Note: the PDK is modified. The flow below ran on IHP SG13G2 with a modified .lib file, in which the cells' delays, pin capacitances and power were randomly rescaled. The results are therefore not those of the original IHP SG13G2. The other PDK files (.lef, .gds, wire RC) are unchanged.

### config.mk
export PLATFORM = ihp-sg13g2
export DESIGN_NAME = display_scan_ctrl
export DESIGN_NICKNAME = d
export VERILOG_FILES = /design/src/rtl/display_scan_ctrl.sv
export SDC_FILE = /design/constraint.sdc
export NUM_CORES = 1
export LEC_CHECK = 0
export BUFFER_PORTS_ARGS = -buffer_cell sg13g2_buf_2
export CORE_ASPECT_RATIO = 1.4
export CORE_UTILIZATION = 35
export CTS_BUF_LIST = sg13g2_buf_8
export DETAILED_ROUTE_END_ITERATION = 6
export LIB_FILES = /design/modified/sg13g2_stdcell_typ_1p20V_25C.lib
export SLEW_MARGIN = 15
export SYNTH_ARGS = -nofsm -noshare
export SYNTH_HDL_FRONTEND = slang
export SYNTH_SLANG_ARGS = --single-unit
### constraint.sdc
create_clock -name clk -period 1.9 [get_ports clk]
set_clock_uncertainty 0.1 [all_clocks]
set_input_delay 0.19 -clock clk [delete_from_list [all_inputs] [get_ports clk]]
set_output_delay 0.19 -clock clk [all_outputs]
set_load 0.03 [all_outputs]
### src/rtl/display_scan_ctrl.sv
// rtl/display_scan_ctrl.sv - Leading-zero-blanking buffer builder and multiplexed digit scanner
module display_scan_ctrl #(
  parameter int DIGIT_NUM        = 8,
  parameter int SCAN_DIV         = 50000,
  parameter logic [3:0] BLANK_CODE = 4'hF,
  localparam int IW = (DIGIT_NUM > 1) ? $clog2(DIGIT_NUM) : 1,
  localparam int PW = (SCAN_DIV > 1) ? $clog2(SCAN_DIV) : 1
) (
  input  logic                   clk,
  input  logic                   reset,
  input  logic [DIGIT_NUM*4-1:0] num_in,
  input  logic                   load,
  input  logic                   blank_en,
  output logic                   busy,
  output logic [3:0]             digit_code,
  output logic [DIGIT_NUM-1:0]   digit_sel,
  output logic [IW-1:0]          digit_idx
);

  typedef enum logic [1:0] {
    IDLE = 2'd0,
    PREP = 2'd1,
    SCAN = 2'd2
  } state_t;

  localparam logic [IW-1:0] MSD_IDX  = IW'(DIGIT_NUM - 1);
  localparam logic [PW-1:0] TC_COUNT = PW'(SCAN_DIV - 1);

  state_t                 state;
  logic [DIGIT_NUM*4-1:0] shadow;
  logic                   shadow_blank;
  logic [IW-1:0]          walk_ptr;
  logic                   seen_nonzero;
  logic                   scanning;
  logic [3:0]             stage_buf   [DIGIT_NUM];
  logic [3:0]             display_buf [DIGIT_NUM];
  logic [PW-1:0]          prescale;

  // Nibble under the walk pointer and its blanking decision
  logic [3:0] walk_nib;
  logic       walk_blank;
  always_comb begin
    walk_nib   = shadow[{walk_ptr, 2'b00} +: 4];
    walk_blank = shadow_blank && !seen_nonzero && (walk_nib == 4'h0);
  end

  // Scan position for the coming cycle; counters only move once a digit is on
  logic          scan_live;
  logic          term_count;
  logic [PW-1:0] prescale_nx;
  logic [IW-1:0] idx_nx;
  always_comb begin
    scan_live   = (digit_sel != '0);
    term_count  = (prescale == TC_COUNT);
    prescale_nx = prescale;
    idx_nx      = digit_idx;
    if (scan_live) begin
      if (term_count) begin
        prescale_nx = '0;
        idx_nx      = (digit_idx == MSD_IDX) ? '0 : digit_idx + IW'(1);
      end else begin
        prescale_nx = prescale + PW'(1);
      end
    end
  end

  // Capture, MSD-to-LSD blanking walk, and atomic swap into the display buffer
  always_ff @(posedge clk) begin
    if (reset) begin
      state        <= IDLE;
      busy         <= 1'b0;
      shadow       <= '0;
      shadow_blank <= 1'b0;
      walk_ptr     <= MSD_IDX;
      seen_nonzero <= 1'b0;
      scanning     <= 1'b0;
      for (int i = 0; i < DIGIT_NUM; i++) begin
        stage_buf[i]   <= BLANK_CODE;
        display_buf[i] <= BLANK_CODE;
      end
    end else if (load) begin
      // A load in any state restarts the capture; any partial staging is abandoned
      state        <= PREP;
      busy         <= 1'b1;
      shadow       <= num_in;
      shadow_blank <= blank_en;
      walk_ptr     <= MSD_IDX;
      seen_nonzero <= 1'b0;
    end else if (state == PREP) begin
      if (walk_ptr != '0) begin
        stage_buf[walk_ptr] <= walk_blank ? BLANK_CODE : walk_nib;
        seen_nonzero        <= seen_nonzero || (walk_nib != 4'h0);
        walk_ptr            <= walk_ptr - IW'(1);
      end else begin
        // Digit 0 is never blanked, so it goes straight from the shadow
        display_buf[0] <= shadow[3:0];
        for (int i = 1; i < DIGIT_NUM; i++) begin
          display_buf[i] <= stage_buf[i];
        end
        state    <= SCAN;
        busy     <= 1'b0;
        scanning <= 1'b1;
      end
    end
  end

  // Prescaler, digit index and registered digit drive, untouched by loads
  always_ff @(posedge clk) begin
    if (reset) begin
      prescale   <= '0;
      digit_idx  <= '0;
      digit_sel  <= '0;
      digit_code <= BLANK_CODE;
    end else begin
      prescale  <= prescale_nx;
      digit_idx <= idx_nx;
      if (scanning) begin
        digit_sel  <= DIGIT_NUM'(1) << idx_nx;
        digit_code <= display_buf[idx_nx];
      end else begin
        digit_sel  <= '0;
        digit_code <= BLANK_CODE;
      end
    end
  end

endmodule

### ihp-sg13g2_excerpts/config.mk
# Some lines of ihp-sg13g2/config.mk
# A value set with ?= is a default, which the design's own settings replace.
export DONT_USE_CELLS += \
sg13g2_lgcp_1 \
sg13g2_sighold \
sg13g2_slgcp_1 \
sg13g2_dfrbp_2
export IO_PLACER_V ?= Metal2
export IO_PLACER_H ?= Metal3
export CORE_MARGIN ?= 17.5
export PLACE_DENSITY ?= 0.65
export MIN_ROUTING_LAYER    ?= Metal2
export MAX_ROUTING_LAYER    ?= Metal5
### ihp-sg13g2_excerpts/tech.lef
# Some lines of ihp-sg13g2/lef/sg13g2_tech.lef
LAYER Metal2
  TYPE ROUTING ;
  DIRECTION VERTICAL ;
  PITCH 0.48 ;
  WIDTH 0.20 ;
END Metal2
LAYER Metal3
  TYPE ROUTING ;
  DIRECTION HORIZONTAL ;
  PITCH 0.42 ;
  WIDTH 0.20 ;
END Metal3
LAYER Metal4
  TYPE ROUTING ;
  DIRECTION VERTICAL ;
  PITCH 0.48 ;
  WIDTH 0.20 ;
END Metal4
LAYER Metal5
  TYPE ROUTING ;
  DIRECTION HORIZONTAL ;
  PITCH 0.42 ;
  WIDTH 0.20 ;
END Metal5
# Some lines of ihp-sg13g2/lef/sg13g2_stdcell.lef
SITE CoreSite
  CLASS CORE ;
  SIZE 0.48 BY 3.78 ;
END CoreSite
### ihp-sg13g2_excerpts/setRC.tcl
# Some lines of ihp-sg13g2/setRC.tcl
# kohm/um and pF/um, for estimates until the routed wires are extracted.
set_layer_rc -layer Metal2 -resistance 2.53519E-03 -capacitance 1.69121E-04
set_layer_rc -layer Metal3 -resistance 1.54329E-03 -capacitance 1.82832E-04
set_layer_rc -layer Metal4 -resistance 6.31424E-04 -capacitance 1.66454E-04
set_layer_rc -layer Metal5 -resistance 6.84051E-04 -capacitance 8.57431E-05
set_wire_rc -signal -resistance 2.07259E-03 -capacitance 1.73072E-04
set_wire_rc -clock -resistance 2.48603E-03 -capacitance 1.44812E-04
### ihp-sg13g2_excerpts/modified/cells.lib
/* modified .lib (not the original values) */
/* An excerpt, not the whole library; the values are the modified ones that the flow read. It holds,
   for a selection of cell families, the type with the most instances after synthesis (run 1). It
   also covers part of the worst setup path after layout (run 1). Some of that path's arcs have
   their delay table, with only the index points near the path's slews and loads. The other tables
   are samples, cut to their first index points. Everything else is left out. */
/* /design/modified/sg13g2_stdcell_typ_1p20V_25C.lib (modified) */
library (sg13g2_stdcell_typ_1p20V_25C) {
  delay_model : table_lookup;
  capacitive_load_unit (1,pf);
  leakage_power_unit : "1pW";
  time_unit : "1ns";
  voltage_unit : "1V";
  nom_voltage : 1.2;
  power_lut_template (POWER_7x7ds1) {
    variable_1 : input_transition_time;
    variable_2 : total_output_net_capacitance;
  }
  lu_table_template (TIMING_DELAY_7x7ds1) {
    variable_1 : input_net_transition;
    variable_2 : total_output_net_capacitance;
  }
  power_lut_template (passive_POWER_7x1ds1) {
    variable_1 : input_transition_time;
  }
  cell (sg13g2_a21oi_1) {
    area : 9.072;
    cell_leakage_power : 156.833;
    pin (Y) {
      direction : "output";
      function : "!((A1*A2)+B1)";
      max_capacitance : 0.3;
    }
    pin (A1) {
      direction : "input";
      capacitance : 0.00385782;
      rise_capacitance : 0.00382198;
      fall_capacitance : 0.00389366;
    }
    pin (A2) {
      direction : "input";
      capacitance : 0.00390335;
      rise_capacitance : 0.00396265;
      fall_capacitance : 0.00384404;
    }
    pin (B1) {
      direction : "input";
      capacitance : 0.00368421;
      rise_capacitance : 0.00377446;
      fall_capacitance : 0.00359397;
    }
  }
  cell (sg13g2_a21oi_2) {
    area : 14.5152;
    pin (Y) {
      direction : "output";
      function : "!((A1*A2)+B1)";
      max_capacitance : 0.6;
      timing () {
        related_pin : "A1";
        timing_sense : negative_unate;
        timing_type : combinational;
        cell_fall (TIMING_DELAY_7x7ds1) {
          index_1 ("0.0966, 0.174, 0.3294");
          index_2 ("0.001, 0.0468");
          values ( \
            "0.0834783, 0.230115", \
            "0.105672, 0.278361", \
            "0.136172, 0.354836" \
          );
        }
      }
    }
    pin (A1) {
      direction : "input";
      capacitance : 0.00744069;
      rise_capacitance : 0.00737038;
      fall_capacitance : 0.00751099;
    }
    pin (A2) {
      direction : "input";
      capacitance : 0.00778276;
      rise_capacitance : 0.00789934;
      fall_capacitance : 0.00766618;
    }
    pin (B1) {
      direction : "input";
      capacitance : 0.00721934;
      rise_capacitance : 0.00740051;
      fall_capacitance : 0.00703816;
    }
  }
  cell (sg13g2_and2_1) {
    area : 9.072;
    cell_leakage_power : 194.03;
    pin (X) {
      direction : "output";
      function : "(A*B)";
      max_capacitance : 0.3;
    }
    pin (A) {
      direction : "input";
      capacitance : 0.00353416;
      rise_capacitance : 0.00353667;
      fall_capacitance : 0.00353163;
    }
    pin (B) {
      direction : "input";
      capacitance : 0.00352521;
      rise_capacitance : 0.0035994;
      fall_capacitance : 0.00345101;
    }
  }
  cell (sg13g2_and4_1) {
    area : 14.5152;
    pin (X) {
      direction : "output";
      function : "(A*B*C*D)";
      max_capacitance : 0.3;
      timing () {
        related_pin : "A";
        timing_sense : positive_unate;
        timing_type : combinational;
        cell_rise (TIMING_DELAY_7x7ds1) {
          index_1 ("0.0186, 0.0966, 0.174");
          index_2 ("0.001, 0.0234");
          values ( \
            "0.213912, 0.369702", \
            "0.270457, 0.427536", \
            "0.316639, 0.475443" \
          );
        }
      }
    }
    pin (A) {
      direction : "input";
      capacitance : 0.00329398;
      rise_capacitance : 0.0032754;
      fall_capacitance : 0.00331256;
    }
    pin (B) {
      direction : "input";
      capacitance : 0.00346915;
      rise_capacitance : 0.00351706;
      fall_capacitance : 0.00342122;
    }
    pin (C) {
      direction : "input";
      capacitance : 0.00346275;
      rise_capacitance : 0.00352361;
      fall_capacitance : 0.0034019;
    }
    pin (D) {
      direction : "input";
      capacitance : 0.00347382;
      rise_capacitance : 0.00354779;
      fall_capacitance : 0.00339983;
    }
  }
  cell (sg13g2_buf_1) {
    area : 7.2576;
    cell_leakage_power : 198.571;
    pin (X) {
      direction : "output";
      function : "A";
      max_capacitance : 0.3;
    }
    pin (A) {
      direction : "input";
      capacitance : 0.00251236;
      rise_capacitance : 0.00254493;
      fall_capacitance : 0.0024798;
    }
  }
  cell (sg13g2_buf_2) {
    area : 9.072;
    pin (X) {
      direction : "output";
      function : "A";
      max_capacitance : 0.6;
      timing () {
        related_pin : "A";
        timing_sense : positive_unate;
        timing_type : combinational;
        cell_fall (TIMING_DELAY_7x7ds1) {
          index_1 ("0.0186, 0.0966");
          index_2 ("0.001, 0.0468");
          values ( \
            "0.0616582, 0.123794", \
            "0.098302, 0.16175" \
          );
        }
      }
    }
    pin (A) {
      direction : "input";
      capacitance : 0.00290738;
      rise_capacitance : 0.00295593;
      fall_capacitance : 0.00285883;
    }
  }
  cell (sg13g2_dfrbpq_1) {
    area : 48.9888;
    cell_leakage_power : 954.665;
    pin (Q) {
      direction : "output";
      function : "IQ";
      max_capacitance : 0.3;
      timing () {
        related_pin : "CLK";
        timing_sense : non_unate;
        timing_type : rising_edge;
        cell_fall (TIMING_DELAY_7x7ds1) {
          index_1 ("0.0186, 0.0966, 0.174");
          index_2 ("0.001, 0.0234");
          values ( \
            "0.209828, 0.2844", \
            "0.260976, 0.33572", \
            "0.295361, 0.370066" \
          );
        }
      }
    }
    pin (CLK) {
      direction : "input";
      capacitance : 0.00382216;
      rise_capacitance : 0.0040977;
      fall_capacitance : 0.00350069;
      internal_power () {
        rise_power (passive_POWER_7x1ds1) {
          index_1 ("0.0186, 0.0966, 0.174");
          values ( \
            "0.0104945, 0.0101275, 0.0101526" \
          );
        }
      }
    }
    pin (D) {
      direction : "input";
      capacitance : 0.00195908;
      rise_capacitance : 0.00194515;
      fall_capacitance : 0.00197301;
    }
    pin (RESET_B) {
      direction : "input";
      capacitance : 0.00701959;
      rise_capacitance : 0.00703329;
      fall_capacitance : 0.00700816;
    }
    ff (IQ,IQN) {
      clear : "RESET_B'";
      clocked_on : "CLK";
      next_state : "D";
    }
  }
  cell (sg13g2_inv_1) {
    area : 5.4432;
    cell_leakage_power : 115.926;
    pin (Y) {
      direction : "output";
      function : "!(A)";
      max_capacitance : 0.3;
      timing () {
        related_pin : "A";
        timing_sense : negative_unate;
        timing_type : combinational;
        cell_rise (TIMING_DELAY_7x7ds1) {
          index_1 ("0.0186, 0.0966");
          index_2 ("0.001, 0.0234, 0.039");
          values ( \
            "0.0316696, 0.130741, 0.197331", \
            "0.0613434, 0.196164, 0.265407" \
          );
        }
      }
    }
    pin (A) {
      direction : "input";
      capacitance : 0.00358431;
      rise_capacitance : 0.003649;
      fall_capacitance : 0.00351964;
    }
  }
  cell (sg13g2_mux2_1) {
    area : 18.144;
    cell_leakage_power : 381.825;
    pin (X) {
      direction : "output";
      function : "(!S*A0)+(S*A1)";
      max_capacitance : 0.3;
      timing () {
        related_pin : "A0";
        timing_sense : positive_unate;
        timing_type : combinational;
        cell_rise (TIMING_DELAY_7x7ds1) {
          index_1 ("0.0186, 0.0966");
          index_2 ("0.001, 0.0234");
          values ( \
            "0.0987584, 0.187037", \
            "0.143152, 0.231846" \
          );
        }
      }
    }
    pin (A0) {
      direction : "input";
      capacitance : 0.00280836;
      rise_capacitance : 0.00285124;
      fall_capacitance : 0.00276546;
    }
    pin (A1) {
      direction : "input";
      capacitance : 0.00291346;
      rise_capacitance : 0.00295617;
      fall_capacitance : 0.00287074;
    }
    pin (S) {
      direction : "input";
      capacitance : 0.00510081;
      rise_capacitance : 0.00514756;
      fall_capacitance : 0.00505407;
    }
  }
  cell (sg13g2_nand2_1) {
    area : 7.2576;
    cell_leakage_power : 90.9951;
    pin (Y) {
      direction : "output";
      function : "!(A*B)";
      max_capacitance : 0.3;
      internal_power () {
        related_pin : "B";
        rise_power (POWER_7x7ds1) {
          index_1 ("0.0186, 0.0966, 0.174");
          index_2 ("0.001, 0.0234, 0.039");
          values ( \
            "0.00157288, 0.00169185, 0.00167195", \
            "0.00144987, 0.00158208, 0.00158627", \
            "0.00154368, 0.00153236, 0.00156228" \
          );
        }
      }
    }
    pin (A) {
      direction : "input";
      capacitance : 0.00383829;
      rise_capacitance : 0.00389376;
      fall_capacitance : 0.00378281;
    }
    pin (B) {
      direction : "input";
      capacitance : 0.0039609;
      rise_capacitance : 0.00411772;
      fall_capacitance : 0.00380407;
    }
  }
  cell (sg13g2_nand2b_2) {
    area : 14.5152;
    pin (Y) {
      direction : "output";
      function : "!(!A_N*B)";
      max_capacitance : 0.6;
      timing () {
        related_pin : "A_N";
        timing_sense : positive_unate;
        timing_type : combinational;
        cell_fall (TIMING_DELAY_7x7ds1) {
          index_1 ("0.0186, 0.0966, 0.174");
          index_2 ("0.001, 0.0468");
          values ( \
            "0.0976878, 0.21835", \
            "0.141969, 0.262892", \
            "0.172305, 0.294717" \
          );
        }
      }
    }
    pin (A_N) {
      direction : "input";
      capacitance : 0.00292557;
      rise_capacitance : 0.00296868;
      fall_capacitance : 0.00288248;
    }
    pin (B) {
      direction : "input";
      capacitance : 0.00746883;
      rise_capacitance : 0.00759215;
      fall_capacitance : 0.00734551;
    }
  }
  cell (sg13g2_nor2_1) {
    area : 7.2576;
    cell_leakage_power : 81.265;
    pin (Y) {
      direction : "output";
      function : "!(A+B)";
      max_capacitance : 0.3;
    }
    pin (A) {
      direction : "input";
      capacitance : 0.00334475;
      rise_capacitance : 0.0033134;
      fall_capacitance : 0.0033761;
    }
    pin (B) {
      direction : "input";
      capacitance : 0.00321097;
      rise_capacitance : 0.00329205;
      fall_capacitance : 0.00312987;
    }
  }
  cell (sg13g2_nor3_2) {
    area : 16.3296;
    pin (Y) {
      direction : "output";
      function : "!(A+B+C)";
      max_capacitance : 0.6;
      timing () {
        related_pin : "C";
        timing_sense : negative_unate;
        timing_type : combinational;
        cell_rise (TIMING_DELAY_7x7ds1) {
          index_1 ("0.174, 0.3294");
          index_2 ("0.001, 0.0468, 0.078");
          values ( \
            "0.0854669, 0.319717, 0.460368", \
            "0.105456, 0.380264, 0.525183" \
          );
        }
      }
    }
    pin (A) {
      direction : "input";
      capacitance : 0.00633566;
      rise_capacitance : 0.0062633;
      fall_capacitance : 0.00640802;
    }
    pin (B) {
      direction : "input";
      capacitance : 0.00632698;
      rise_capacitance : 0.00632517;
      fall_capacitance : 0.00632878;
    }
    pin (C) {
      direction : "input";
      capacitance : 0.00612904;
      rise_capacitance : 0.00631747;
      fall_capacitance : 0.00594059;
    }
  }
  cell (sg13g2_o21ai_1) {
    area : 9.072;
    cell_leakage_power : 236.817;
    pin (Y) {
      direction : "output";
      function : "!((A1+A2)*B1)";
      max_capacitance : 0.3;
      timing () {
        related_pin : "A1";
        timing_sense : negative_unate;
        timing_type : combinational;
        cell_rise (TIMING_DELAY_7x7ds1) {
          index_1 ("0.0186, 0.0966");
          index_2 ("0.001, 0.0234, 0.039");
          values ( \
            "0.0862255, 0.288479, 0.426969", \
            "0.122999, 0.330281, 0.469137" \
          );
        }
      }
      internal_power () {
        related_pin : "B1";
        rise_power (POWER_7x7ds1) {
          index_1 ("0.0186, 0.0966");
          index_2 ("0.001, 0.0234");
          values ( \
            "0.00214041, 0.00278949", \
            "0.00194658, 0.00249118" \
          );
        }
      }
    }
    pin (A1) {
      direction : "input";
      capacitance : 0.00316926;
      rise_capacitance : 0.00325633;
      fall_capacitance : 0.00308218;
    }
    pin (A2) {
      direction : "input";
      capacitance : 0.00314016;
      rise_capacitance : 0.00331589;
      fall_capacitance : 0.00296444;
    }
    pin (B1) {
      direction : "input";
      capacitance : 0.00301705;
      rise_capacitance : 0.00310164;
      fall_capacitance : 0.00293246;
    }
  }
  cell (sg13g2_or2_1) {
    area : 9.072;
    cell_leakage_power : 205.662;
    pin (X) {
      direction : "output";
      function : "(A+B)";
      max_capacitance : 0.3;
      timing () {
        related_pin : "A";
        timing_sense : positive_unate;
        timing_type : combinational;
        cell_rise (TIMING_DELAY_7x7ds1) {
          index_1 ("0.0186, 0.0966, 0.174");
          index_2 ("0.001, 0.0234");
          values ( \
            "0.0597487, 0.129681", \
            "0.0991422, 0.16963", \
            "0.124547, 0.195956" \
          );
        }
      }
    }
    pin (A) {
      direction : "input";
      capacitance : 0.00298719;
      rise_capacitance : 0.00297575;
      fall_capacitance : 0.00299861;
    }
    pin (B) {
      direction : "input";
      capacitance : 0.00277952;
      rise_capacitance : 0.00284224;
      fall_capacitance : 0.00271678;
    }
  }
  cell (sg13g2_tiehi) {
    area : 7.2576;
    cell_leakage_power : 113.81;
    pin (L_HI) {
      direction : "output";
      function : "1";
    }
  }
  cell (sg13g2_xnor2_1) {
    area : 14.5152;
    cell_leakage_power : 190.872;
    pin (Y) {
      direction : "output";
      function : "!(A^B)";
      max_capacitance : 0.3;
      timing () {
        related_pin : "B";
        timing_sense : non_unate;
        timing_type : combinational;
        cell_fall (TIMING_DELAY_7x7ds1) {
          index_1 ("0.0186, 0.0966, 0.174, 0.3294");
          index_2 ("0.001, 0.0234");
          values ( \
            "0.0617446, 0.20283", \
            "0.0999453, 0.256879", \
            "0.123318, 0.302929", \
            "0.153479, 0.378923" \
          );
        }
      }
    }
    pin (A) {
      direction : "input";
      capacitance : 0.00584666;
      rise_capacitance : 0.00588118;
      fall_capacitance : 0.00581214;
    }
    pin (B) {
      direction : "input";
      capacitance : 0.00529184;
      rise_capacitance : 0.00531399;
      fall_capacitance : 0.00526969;
    }
  }
}
The following results are with the modified .lib, not the original.
The excerpt's cells in the synthesized netlist (run 1)
- instances and area (library cell ; number ; area of all instances (um^2)):
    dfrbpq_1 ; 131 ; 6417.5
    nand2_1 ; 86 ; 624.2
    o21ai_1 ; 77 ; 698.5
    inv_1 ; 73 ; 397.4
    a21oi_1 ; 53 ; 480.8
    nor2_1 ; 40 ; 290.3
    buf_1 ; 38 ; 275.8
    mux2_1 ; 15 ; 272.2
    and2_1 ; 11 ; 99.8
    xnor2_1 ; 10 ; 145.2
    or2_1 ; 7 ; 63.5
    buf_2 ; 5 ; 45.4
    and4_1 ; 3 ; 43.5
    a21oi_2 ; 1 ; 14.5
    nand2b_2 ; 1 ; 14.5
    tiehi ; 1 ; 7.3
    types not in the excerpt (18) ; 134 ; 1633.4
    all cells ; 686 ; 11523.7

Cell delays on the worst setup path of the routed design (run 1)
Extracted parasitics: loads include the wires, and delays are computed at the effective capacitance, not at the whole load.
- path type: reg2reg
- launch clock arrival: 0.3110 ns
- arc by arc (library cell ; pins ; edges ; input wire delay (ns) ; slew at the input (ns) ; output load (pF) ; cell delay (ns) ; arrival at the output (ns)):
    dfrbpq_1 ; CLK->Q ; rise->fall ; 0.0000 ; 0.0273 ; 0.0085 ; 0.2406 ; 0.5516
    nand2b_1 ; A_N->Y ; fall->fall ; 0.0001 ; 0.0476 ; 0.0069 ; 0.1158 ; 0.6675
    nor4_2 ; A->Y ; fall->rise ; 0.0000 ; 0.0645 ; 0.0121 ; 0.1965 ; 0.8640
    buf_2 ; A->X ; rise->rise ; 0.0002 ; 0.1634 ; 0.0090 ; 0.1284 ; 0.9926
    buf_1 ; A->X ; rise->rise ; 0.0000 ; 0.0362 ; 0.0068 ; 0.0748 ; 1.0674
    and4_1 ; A->X ; rise->rise ; 0.0001 ; 0.0373 ; 0.0103 ; 0.2919 ; 1.3594
    xnor2_1 ; B->Y ; rise->fall ; 0.0000 ; 0.1260 ; 0.0042 ; 0.1327 ; 1.4922
    buf_2 ; A->X ; fall->fall ; 0.0000 ; 0.0725 ; 0.0189 ; 0.1115 ; 1.6037
    nand2b_2 ; A_N->Y ; fall->fall ; 0.0004 ; 0.0424 ; 0.0337 ; 0.1971 ; 1.8012
    nor3_2 ; C->Y ; fall->rise ; 0.0007 ; 0.1742 ; 0.0114 ; 0.1385 ; 1.9403
    a21oi_2 ; A1->Y ; rise->fall ; 0.0001 ; 0.1257 ; 0.0028 ; 0.0980 ; 2.0385
- arrival time: 2.0385 ns
- required time: 1.9485 ns
- setup slack: -0.0900 ns

The following results are with the modified .lib, not the original.
==> results_dict.tcl, run 1 <==
set metrics [dict create \
    run_status "finished with violations" \
    violations "max-fanout violations, negative setup slack" \
    cts_buffers 49 \
    rsz0062_at_grt "yes" \
    yosysWarnings 1 \
    switching_share 0.196 \
    dr_total_vias 5454 \
    fin_util 0.488 \
    hold_class "in -> reg" \
    area_growth_syn_to_layout_pct 36.9 \
    p_leak_nw 2170 \
    crit_chain "nand2b_1 > nor4_2 > buf_2 > buf_1 > and4_1 > xnor2_1 > buf_2 > nand2b_2 > nor3_2 > a21oi_2" \
    cp.arrival_ns 2.04 \
    yosys.area.top_type "dfrbpq_1" \
    cp-start-kind "flip-flop" \
    gp_congestion 0.506 \
    clock_sinks 131 \
    p_sw_w 0.00123 \
    grt_pass1_wl_um 34600 \
    ys_seq_elements 131 \
    max-cap-violations 0 \
    drtIter0Drc 254 \
    cpMostUsedCell "buf_2" \
    initial_core_util 0.357 \
    critical_path_required_ns 1.95 \
    synth.distinct_cells 34 \
    htreeDepth 5 \
    end_kind "flip-flop" \
    crit_slowest_cell "and4_1" \
    p_seq_frac 0.548 \
    setup_slack_ns -0.0900 \
    dieArea_sq_um 47000 \
    antenna_cells 0 \
    avgSynthCellArea_sq_um 16.8 \
    holdCritStartpoint "num_in[13]" \
    drv_slew 0 \
    syn_area_sq_um 11500 \
    ir_worst_vdd_v 0.0123 \
    port_buffers 51 \
    pwr_density_cell_nw_per_um2 397 \
    firstDrtPassIters 4 \
    synthFlopType "dfrbpq_1" \
    ys_seq_area_frac 0.557 \
    antenna_left 0 \
    grt_pass1_vias 5582 \
    synth_cells 686 \
    yosys-top-cells-area "dfrbpq_1, o21ai_1, nand2_1" \
    cp-startpoint "prescale[13]" \
    hpwl_um 16300 \
    tightest_slew_ns 0.375 \
    placed_area_sq_um 13800 \
    wl_um 21800 \
    antenna_found_initial 0 \
    setup_tns_ns -1.11 \
    combPwrFrac 0.041 \
    viasPerCell 5.23 \
    worstReg2RegStart "prescale[13]" \
    grt_remaining_overflow 0 \
    clk_path_buf_depth 3 \
    finalNetCount 1076 \
    clkPwrFrac 0.411 \
    finalInstanceArea_sq_um 15800 \
    nWellTaps 0 \
    grt_max_degree 17 \
    power.internal_w 0.00504 \
    synth.top_cells.by_count "dfrbpq_1, nand2_1, o21ai_1, inv_1, a21oi_1" \
    drv_fanout 1 \
    path_max_fanout 4 \
    wl_per_cell_um 20.9 \
    yosysMostFrequentCell "dfrbpq_1" \
    clock_latency_ns 0.32 \
    cp_slowest_stage_delay_ns 0.29 \
    fillers 1874 \
    total_power_w 0.00627 \
    setup_viol 31 \
    post-route-min-period_ns 1.99 \
    coreArea_sq_um 32300 \
    die_y_um 250 \
    io_pins 52 \
    critical_path_class "reg -> reg" \
    cts_tree "done" \
    die_width_um 188 \
    drive_above_1_share 0.181 \
    max_clock_freq_mhz 503 \
    slew_headroom 0.850 \
    drc 0 \
    clk_pin_slew_worst_paths_ns 0.03 \
    final_hold_viol_count 0 \
    min_period_over_period 1.05 \
    track_usage 0.0634 \
    root_buffer "buf_8" \
    num_rows 56 \
    synth_top_cell_area_share 0.557 \
]
## layer usage
metal   track usage  up-vias  part of all wire  routed length [um]
Metal1            -     3014                 -                   -
Metal2        0.176     2346              0.58               12600
Metal3       0.0869       94              0.38                8280
Metal4      0.00230        0             0.039                 845
Metal5            0        -                 0                   0
## area by class of cell
type	instances	area [sq um]	share of cell area
sequential	131	6440	0.408
clock buffer	49	1160	0.0733
timing repair buffer	217	2290	0.145
tie	131	951	0.0603
multi-input combinational	436	4510	0.286
clock inverter	5	27.2	0.00173
inverter	74	405	0.0256
## critical path, delay by kind of cell, from the launching register on
family                 cells  cell delay [ns]
AO/OA/AOI/OAI              1             0.10
XOR/XNOR                   1             0.13
buffers and inverters      3             0.31
flip-flops                 1             0.24
AND/OR/NAND/NOR            5             0.95
## flip-flops by register name (all words and copies together) (netlist names), 3 cells and up
register / count
digit_sel: 8
walk_ptr: 3
stage_buf: 28
digit_code: 4
shadow: 32
digit_idx: 3
display_buf: 32
prescale: 16
## power groups by stage
stage	sequential (W)	combinational (W)	clock, W
finish	0.00344	0.000257	0.00257
global route	0.00344	0.000288	0.00276
CTS	0.00344	0.000250	0.00262
detailed placement	0.00346	0.000218	0
global placement	0.00346	0.000215	0
floorplan	0.00345	0.000135	0
## cell families (layout without fill, tap and decap cells)
kind of cell,count (synthesis),count (layout),share of synthesized area
AOI/OAI and AO/OA,172,172,0.143
other,1,131,0.000630
and+or+nand+nor,225,225,0.167
xor gates and xnor gates,17,17,0.0214
DFF,131,131,0.557
buffers and inverters,118,345,0.0642
muxes,22,22,0.0468
## placed cells by master, fill, tap and decap left out, types with 15 or more instances in the layout
cell / count
a21oi_1: 49
a22oi_1: 37
buf_1: 103
buf_2: 67
buf_8: 65
dfrbpq_1: 118
dlygate4sd3_1: 25
inv_1: 78
mux2_1: 15
nand2_1: 83
nand3_1: 21
nor2_1: 30
o21ai_1: 77
tiehi: 131
## metrics by stage
stage | std cells | setup slack [ns] | hold WS (ns)
3_3_place_gp | 946 | -0.0897 | 0.318
4_1_cts | 1036 | -0.0819 | 0.00189
5_1_grt | 1043 | -0.222 | 0.00575
6_report | 1043 | -0.0900 | 0.0198
3_5_place_dp | 946 | -0.114 | 0.322
2_1_floorplan | 816 | -0.153 | 0.242
## timing repair
item,in CTS,in global routing
resized for setup,16,37
setup endpoints to repair,59,78
pin swaps,32,29
setup buffers,14,12
hold endpoints to repair,22,3
hold buffers,22,3
## path summary, 6_finish.rpt
path              endpoint  slack [ns]  cells past startpoint
max reg2reg  digit_code[2]       -0.09                     10
min reg2reg     shadow[14]        0.33                      2
min             shadow[13]        0.02                      3
max          digit_code[2]       -0.09                     10
Note: power is estimated with default switching activity, not from simulation.
==> run 2, diff against run 1 <==
--- a/config.mk
+++ b/config.mk
@@ -7,11 +7,13 @@
 export LEC_CHECK = 0
 export BUFFER_PORTS_ARGS = -buffer_cell sg13g2_buf_2
 export CORE_ASPECT_RATIO = 1.4
-export CORE_UTILIZATION = 35
+export CORE_UTILIZATION = 25
 export CTS_BUF_LIST = sg13g2_buf_8
 export DETAILED_ROUTE_END_ITERATION = 6
 export LIB_FILES = /design/modified/sg13g2_stdcell_typ_1p20V_25C.lib
+export PLACE_DENSITY = 0.44
 export SLEW_MARGIN = 15
 export SYNTH_ARGS = -nofsm -noshare
 export SYNTH_HDL_FRONTEND = slang
 export SYNTH_SLANG_ARGS = --single-unit
+export TNS_END_PERCENT = 30
The following results are with the modified .lib, not the original.
==> run 2 against run 1 <==
Net effect: the run still ends with max-fanout violations, negative setup slack unresolved; fmax is 0.62% lower; count of clock-buffer cells in the layout stayed put; critical path depth is 1 lower; largest cell class unchanged; largest power group unchanged.
==> results_dict.tcl, run 2 (synthesis gave the netlist of run 1 again) <==
set metrics [dict create \
    htreeDepth 5 \
    critical_path_class "reg -> reg" \
    initial_core_util 0.255 \
    pre_cts_ws_ns -0.105 \
    fillers 2963 \
    cp-start-kind "flip-flop" \
    run_status "finished with violations" \
    maxUsedRoutingLayer "Metal4" \
    wl_per_cell_um 22.1 \
    final_common_cell "tiehi" \
    final_hold_viol_count 0 \
    hpwl_um 18000 \
    total_power_w 0.00630 \
    root_buffer "buf_8" \
    viasPerCell 5.12 \
    clk_path_buf_depth 3 \
    cp_slowest_stage_delay_ns 0.27 \
    setup_viol 14 \
    antenna_cells 0 \
    grt_pass1_wl_um 36800 \
    min_period_over_period 1.05 \
    tightest_slew_ns 0.369 \
    metal4_length_um 255 \
    drtIter0Drc 167 \
    final_cell_mix "tiehi, dfrbpq_1, buf_1, nand2_1, inv_1" \
    grt_pass1_vias 5835 \
    path_delay_family "simple AND/OR/NAND/NOR gates" \
    dr_total_vias 5463 \
    port_buffers 51 \
    grt_remaining_overflow 0 \
    dieArea_sq_um 62600 \
    clock_latency_ns 0.32 \
    area_growth_syn_to_layout_pct 39.1 \
    path_max_fanout 8 \
    end_kind "flip-flop" \
    wl_um 23500 \
    max-cap-violations 0 \
    top_regs "display_buf x32, shadow x32, stage_buf x28" \
    setup_tns_ns -0.851 \
    cpMostUsedCell "a21oi_2" \
    num_rows 66 \
    crit_slowest_cell "and3_1" \
    gp_congestion 0.496 \
    wl_metal2_um 13700 \
    cp.arrival_ns 2.04 \
    drv_fanout 1 \
    ir_worst_vdd_v 0.0130 \
    coreArea_sq_um 45100 \
    setup_slack_ns -0.102 \
    track_usage 0.0509 \
    wl_metal3_um 9600 \
    max_clock_freq_mhz 499 \
    post-route-min-period_ns 2.00 \
    die_width_um 216 \
    drive_above_1_share 0.188 \
    cts_buffers 49 \
    slew_headroom 0.853 \
    p_leak_nw 3680 \
    nWellTaps 0 \
    antenna_left 0 \
    firstDrtPassIters 4 \
    finalNetCount 1099 \
    die_y_um 289 \
    cts_tree "done" \
    clk_pin_slew_worst_paths_ns 0.03 \
    drc 0 \
    crit_chain "nand4_1 > a21oi_2 > buf_2 > and3_1 > buf_8 > mux2_1 > mux4_1 > nor2_1 > a21oi_2" \
    grt_max_degree 17 \
    drv_slew 0 \
    clock_sinks 131 \
    path_buf_inv 2 \
    hold_class "in -> reg" \
    io_pins 52 \
    rsz0062_at_grt "yes" \
    pwr_density_cell_nw_per_um2 393 \
    violations "max-fanout violations, negative setup slack" \
    critical_path_required_ns 1.94 \
    antenna_found_initial 0 \
]
-- run 2: worst min-delay path: stages --
cell and delay [ns]:
buf_2 0.06, nand2_1 0.05, a21oi_1 0.07
-- run 2: layout make-up --
class	instances	area, sq um	area share
Clock inverter	6	32.7	0.00204
Tie cell	131	951	0.0593
Sequential cell	131	6440	0.401
Timing Repair Buffer	240	2530	0.158
Multi-Input combinational cell	436	4530	0.282
Inverter	74	405	0.0252
Clock buffer	49	1160	0.0721
-- run 2: stage by stage --
step                      hold WS (ns)  cells  area [sq um]   util
after floorplan                  0.242    816         12500      -
after global placement           0.317    968         14000  0.311
after detailed placement         0.324    968         14000  0.311
after CTS                    0.0000249   1062         15800  0.349
after global routing            0.0124   1067         16000  0.355
final                           0.0176   1067         16000  0.355
-- run 2: metal layers --
metal	vias up	GRT usage
Metal4	0	0
Metal3	41	0.0763
Metal1	3056	-
Metal5	-	0
Metal2	2366	0.133
-- run 2: where the power goes --
group,switching (W),internal [W]
Combinational,0.000172,0.000104
Clock,0.00106,0.00154
Sequential,0.0000229,0.00341
-- run 2: path summary, 6_finish.rpt --
kind / endpoint / slack, ns / start / cells after the start
worst max register to register: digit_code[1] / -0.10 / prescale[3] / 9
worst min-delay path: shadow[20] / 0.02 / num_in[20] / 3
worst min register to register: display_buf[1][3] / 0.33 / display_buf[1][3] / 2
worst max-delay path: digit_code[1] / -0.10 / prescale[3] / 9
-- run 2: what timing repair did --
action / in CTS / in global routing
setup endpoints to repair: 44 / 75
setup buffers: 17 / 2
pin swaps: 20 / 26
resized for setup: 14 / 37
hold endpoints to repair: 22 / 3
hold buffers: 22 / 3
cloned: 0 / 0
==> run 3, diff against run 2 <==
--- a/config.mk
+++ b/config.mk
@@ -6,12 +6,14 @@
 export NUM_CORES = 1
 export LEC_CHECK = 0
 export BUFFER_PORTS_ARGS = -buffer_cell sg13g2_buf_2
+export CAP_MARGIN = 20
 export CORE_ASPECT_RATIO = 1.4
 export CORE_UTILIZATION = 25
 export CTS_BUF_LIST = sg13g2_buf_8
 export DETAILED_ROUTE_END_ITERATION = 6
 export LIB_FILES = /design/modified/sg13g2_stdcell_typ_1p20V_25C.lib
 export PLACE_DENSITY = 0.44
+export RECOVER_POWER = 100
 export SLEW_MARGIN = 15
 export SYNTH_ARGS = -nofsm -noshare
 export SYNTH_HDL_FRONTEND = slang
The following results are with the modified .lib, not the original.
==> run 3 against run 2 <==
Net effect: the flow still finishes with violations (max-fanout violations, negative setup slack); die area stayed put; critical path type unchanged; core utilization down 0.12 points; non-clock buffer count unchanged; via count unchanged; critical path depth is the same; sequential cell count stayed put; global-route usage did not move; register-to-register slack hardly changed; sequential share of layout area increased by 0.11 points; wire length decreased by 0.23%.
==> results_dict.tcl, run 3 (synthesis gave the netlist of run 1 again) <==
set metrics [dict create \
    reg2reg_depth 9 \
    nWellTaps 0 \
    tightest_slew_ns 0.374 \
    wl_metal3_um 9550 \
    clock_latency_ns 0.32 \
    drive_above_1_share 0.165 \
    critical_path_class "reg -> reg" \
    clk_pin_slew_worst_paths_ns 0.03 \
    final_hold_viol_count 0 \
    port_buffers 51 \
    post-route-min-period_ns 2.00 \
    drtIter0Drc 164 \
    finalNetCount 1099 \
    setup_viol 59 \
    drv_fanout 1 \
    drv_slew 0 \
    max-cap-violations 0 \
    final_cell_mix "buf_1, tiehi, dfrbpq_1, nand2_1, inv_1" \
    regArea_sq_um 6430 \
    p_leak_nw 3680 \
    cts_tree "done" \
    cpMostUsedCell "a21oi_2" \
    grt_max_degree 17 \
    crit_chain "nand4_1 > a21oi_2 > buf_2 > and3_1 > buf_8 > mux2_1 > mux4_1 > nor2_1 > a21oi_2" \
    path_max_fanout 8 \
    antenna_left 0 \
    coreArea_sq_um 45100 \
    slew_headroom 0.851 \
    grt_pass1_vias 5835 \
    antenna_found_initial 0 \
    setup_slack_ns -0.0998 \
    cp.arrival_ns 2.04 \
    min_period_over_period 1.05 \
    wl_per_cell_um 22.0 \
    area_growth_syn_to_layout_pct 38.6 \
    root_buffer "buf_8" \
    path_delay_family "simple AND/OR/NAND/NOR gates" \
    pwr_density_cell_nw_per_um2 395 \
    htreeDepth 5 \
    grt_pass1_wl_um 36800 \
    finalInstanceArea_sq_um 16000 \
    cp_num_cells 9 \
    ir_worst_vdd_v 0.0130 \
    io_pins 52 \
    fillers 2975 \
    cp-start-kind "flip-flop" \
    hold_depth 3 \
    multi_input_area_sq_um 4510 \
    antenna_cells 0 \
    crit_slowest_cell "and3_1" \
    whs_ns 0.0171 \
    final_common_cell "buf_1" \
    clock_sinks 131 \
    cts_buffers 49 \
    gp_congestion 0.496 \
    rsz0062_at_grt "yes" \
    critical_path_required_ns 1.94 \
    viasPerCell 5.12 \
    grt_remaining_overflow 0 \
    clk_path_buf_depth 3 \
    metal4_length_um 272 \
    die_width_um 216 \
    die_y_um 289 \
    cp_slowest_stage_delay_ns 0.27 \
    drc 0 \
    hold_class "in -> reg" \
    firstDrtPassIters 4 \
    path_buf_inv 2 \
    violations "max-fanout violations, negative setup slack" \
    end_kind "flip-flop" \
    dieArea_sq_um 62600 \
    run_status "finished with violations" \
    initial_core_util 0.255 \
    num_rows 66 \
    hpwl_um 18000 \
    dr_total_vias 5463 \
    max_clock_freq_mhz 500 \
    placed_area_sq_um 14000 \
    track_usage 0.0509 \
    top_regs "display_buf x32, shadow x32, stage_buf x28" \
    wl_um 23500 \
    wl_metal2_um 13700 \
]
run 3: final timing paths:
check | start | to | slack, ns
worst max-delay path | prescale[3] | digit_code[1] | -0.1
worst min-delay path | num_in[20] | shadow[20] | 0.02
worst max register to register | prescale[3] | digit_code[1] | -0.1
worst min register to register | display_buf[1][3] | display_buf[1][3] | 0.33
run 3: cell type report:
class / count / share of cell area
multi-input cells: 436 / 0.282
inverters: 74 / 0.0253
flip-flops and latches: 131 / 0.403
clock buffers: 49 / 0.0723
tie cells: 131 / 0.0595
repair buffers: 240 / 0.156
clock inverters: 6 / 0.00204
run 3: metrics by stage:
step                      setup WS [ns]  cells  utilization  TNS, ns  power [W]
after floorplan                  -0.155    816            -    -1.67    0.00359
after global placement           -0.115    968        0.311    -1.71    0.00369
after detailed placement         -0.105    968        0.311    -1.81    0.00369
after CTS                        -0.124   1062        0.349    -1.17    0.00635
after global routing             -0.242   1067        0.354   -13.21    0.00654
final                           -0.0998   1067        0.354    -2.03    0.00630
run 3: repair_timing:
action | 4_1_cts | 5_1_grt
setup buffers | 17 | 2
endpoints found under the hold margin | 22 | 3
hold buffers | 22 | 3
setup endpoints to repair | 44 | 75
pin swaps | 20 | 26
gates resized for setup | 14 | 37
run 3: power breakdown:
group	switching (W)	internal [W]	total (W)
logic	0.000172	0.000103	0.000275
clock network	0.00106	0.00154	0.00260
registers	0.0000227	0.00341	0.00343
total	0.00125	0.00505	0.00630
run 3: layer usage:
layer | global-route usage | part of all wire
Metal5 | 0 | 0
Metal4 | 0 | 0.012
Metal3 | 0.0763 | 0.41
Metal2 | 0.133 | 0.58
run 3: tightest hold or removal path, stage by stage:
cell and delay, ns:
buf_2 0.06, nand2_1 0.05, a21oi_1 0.07
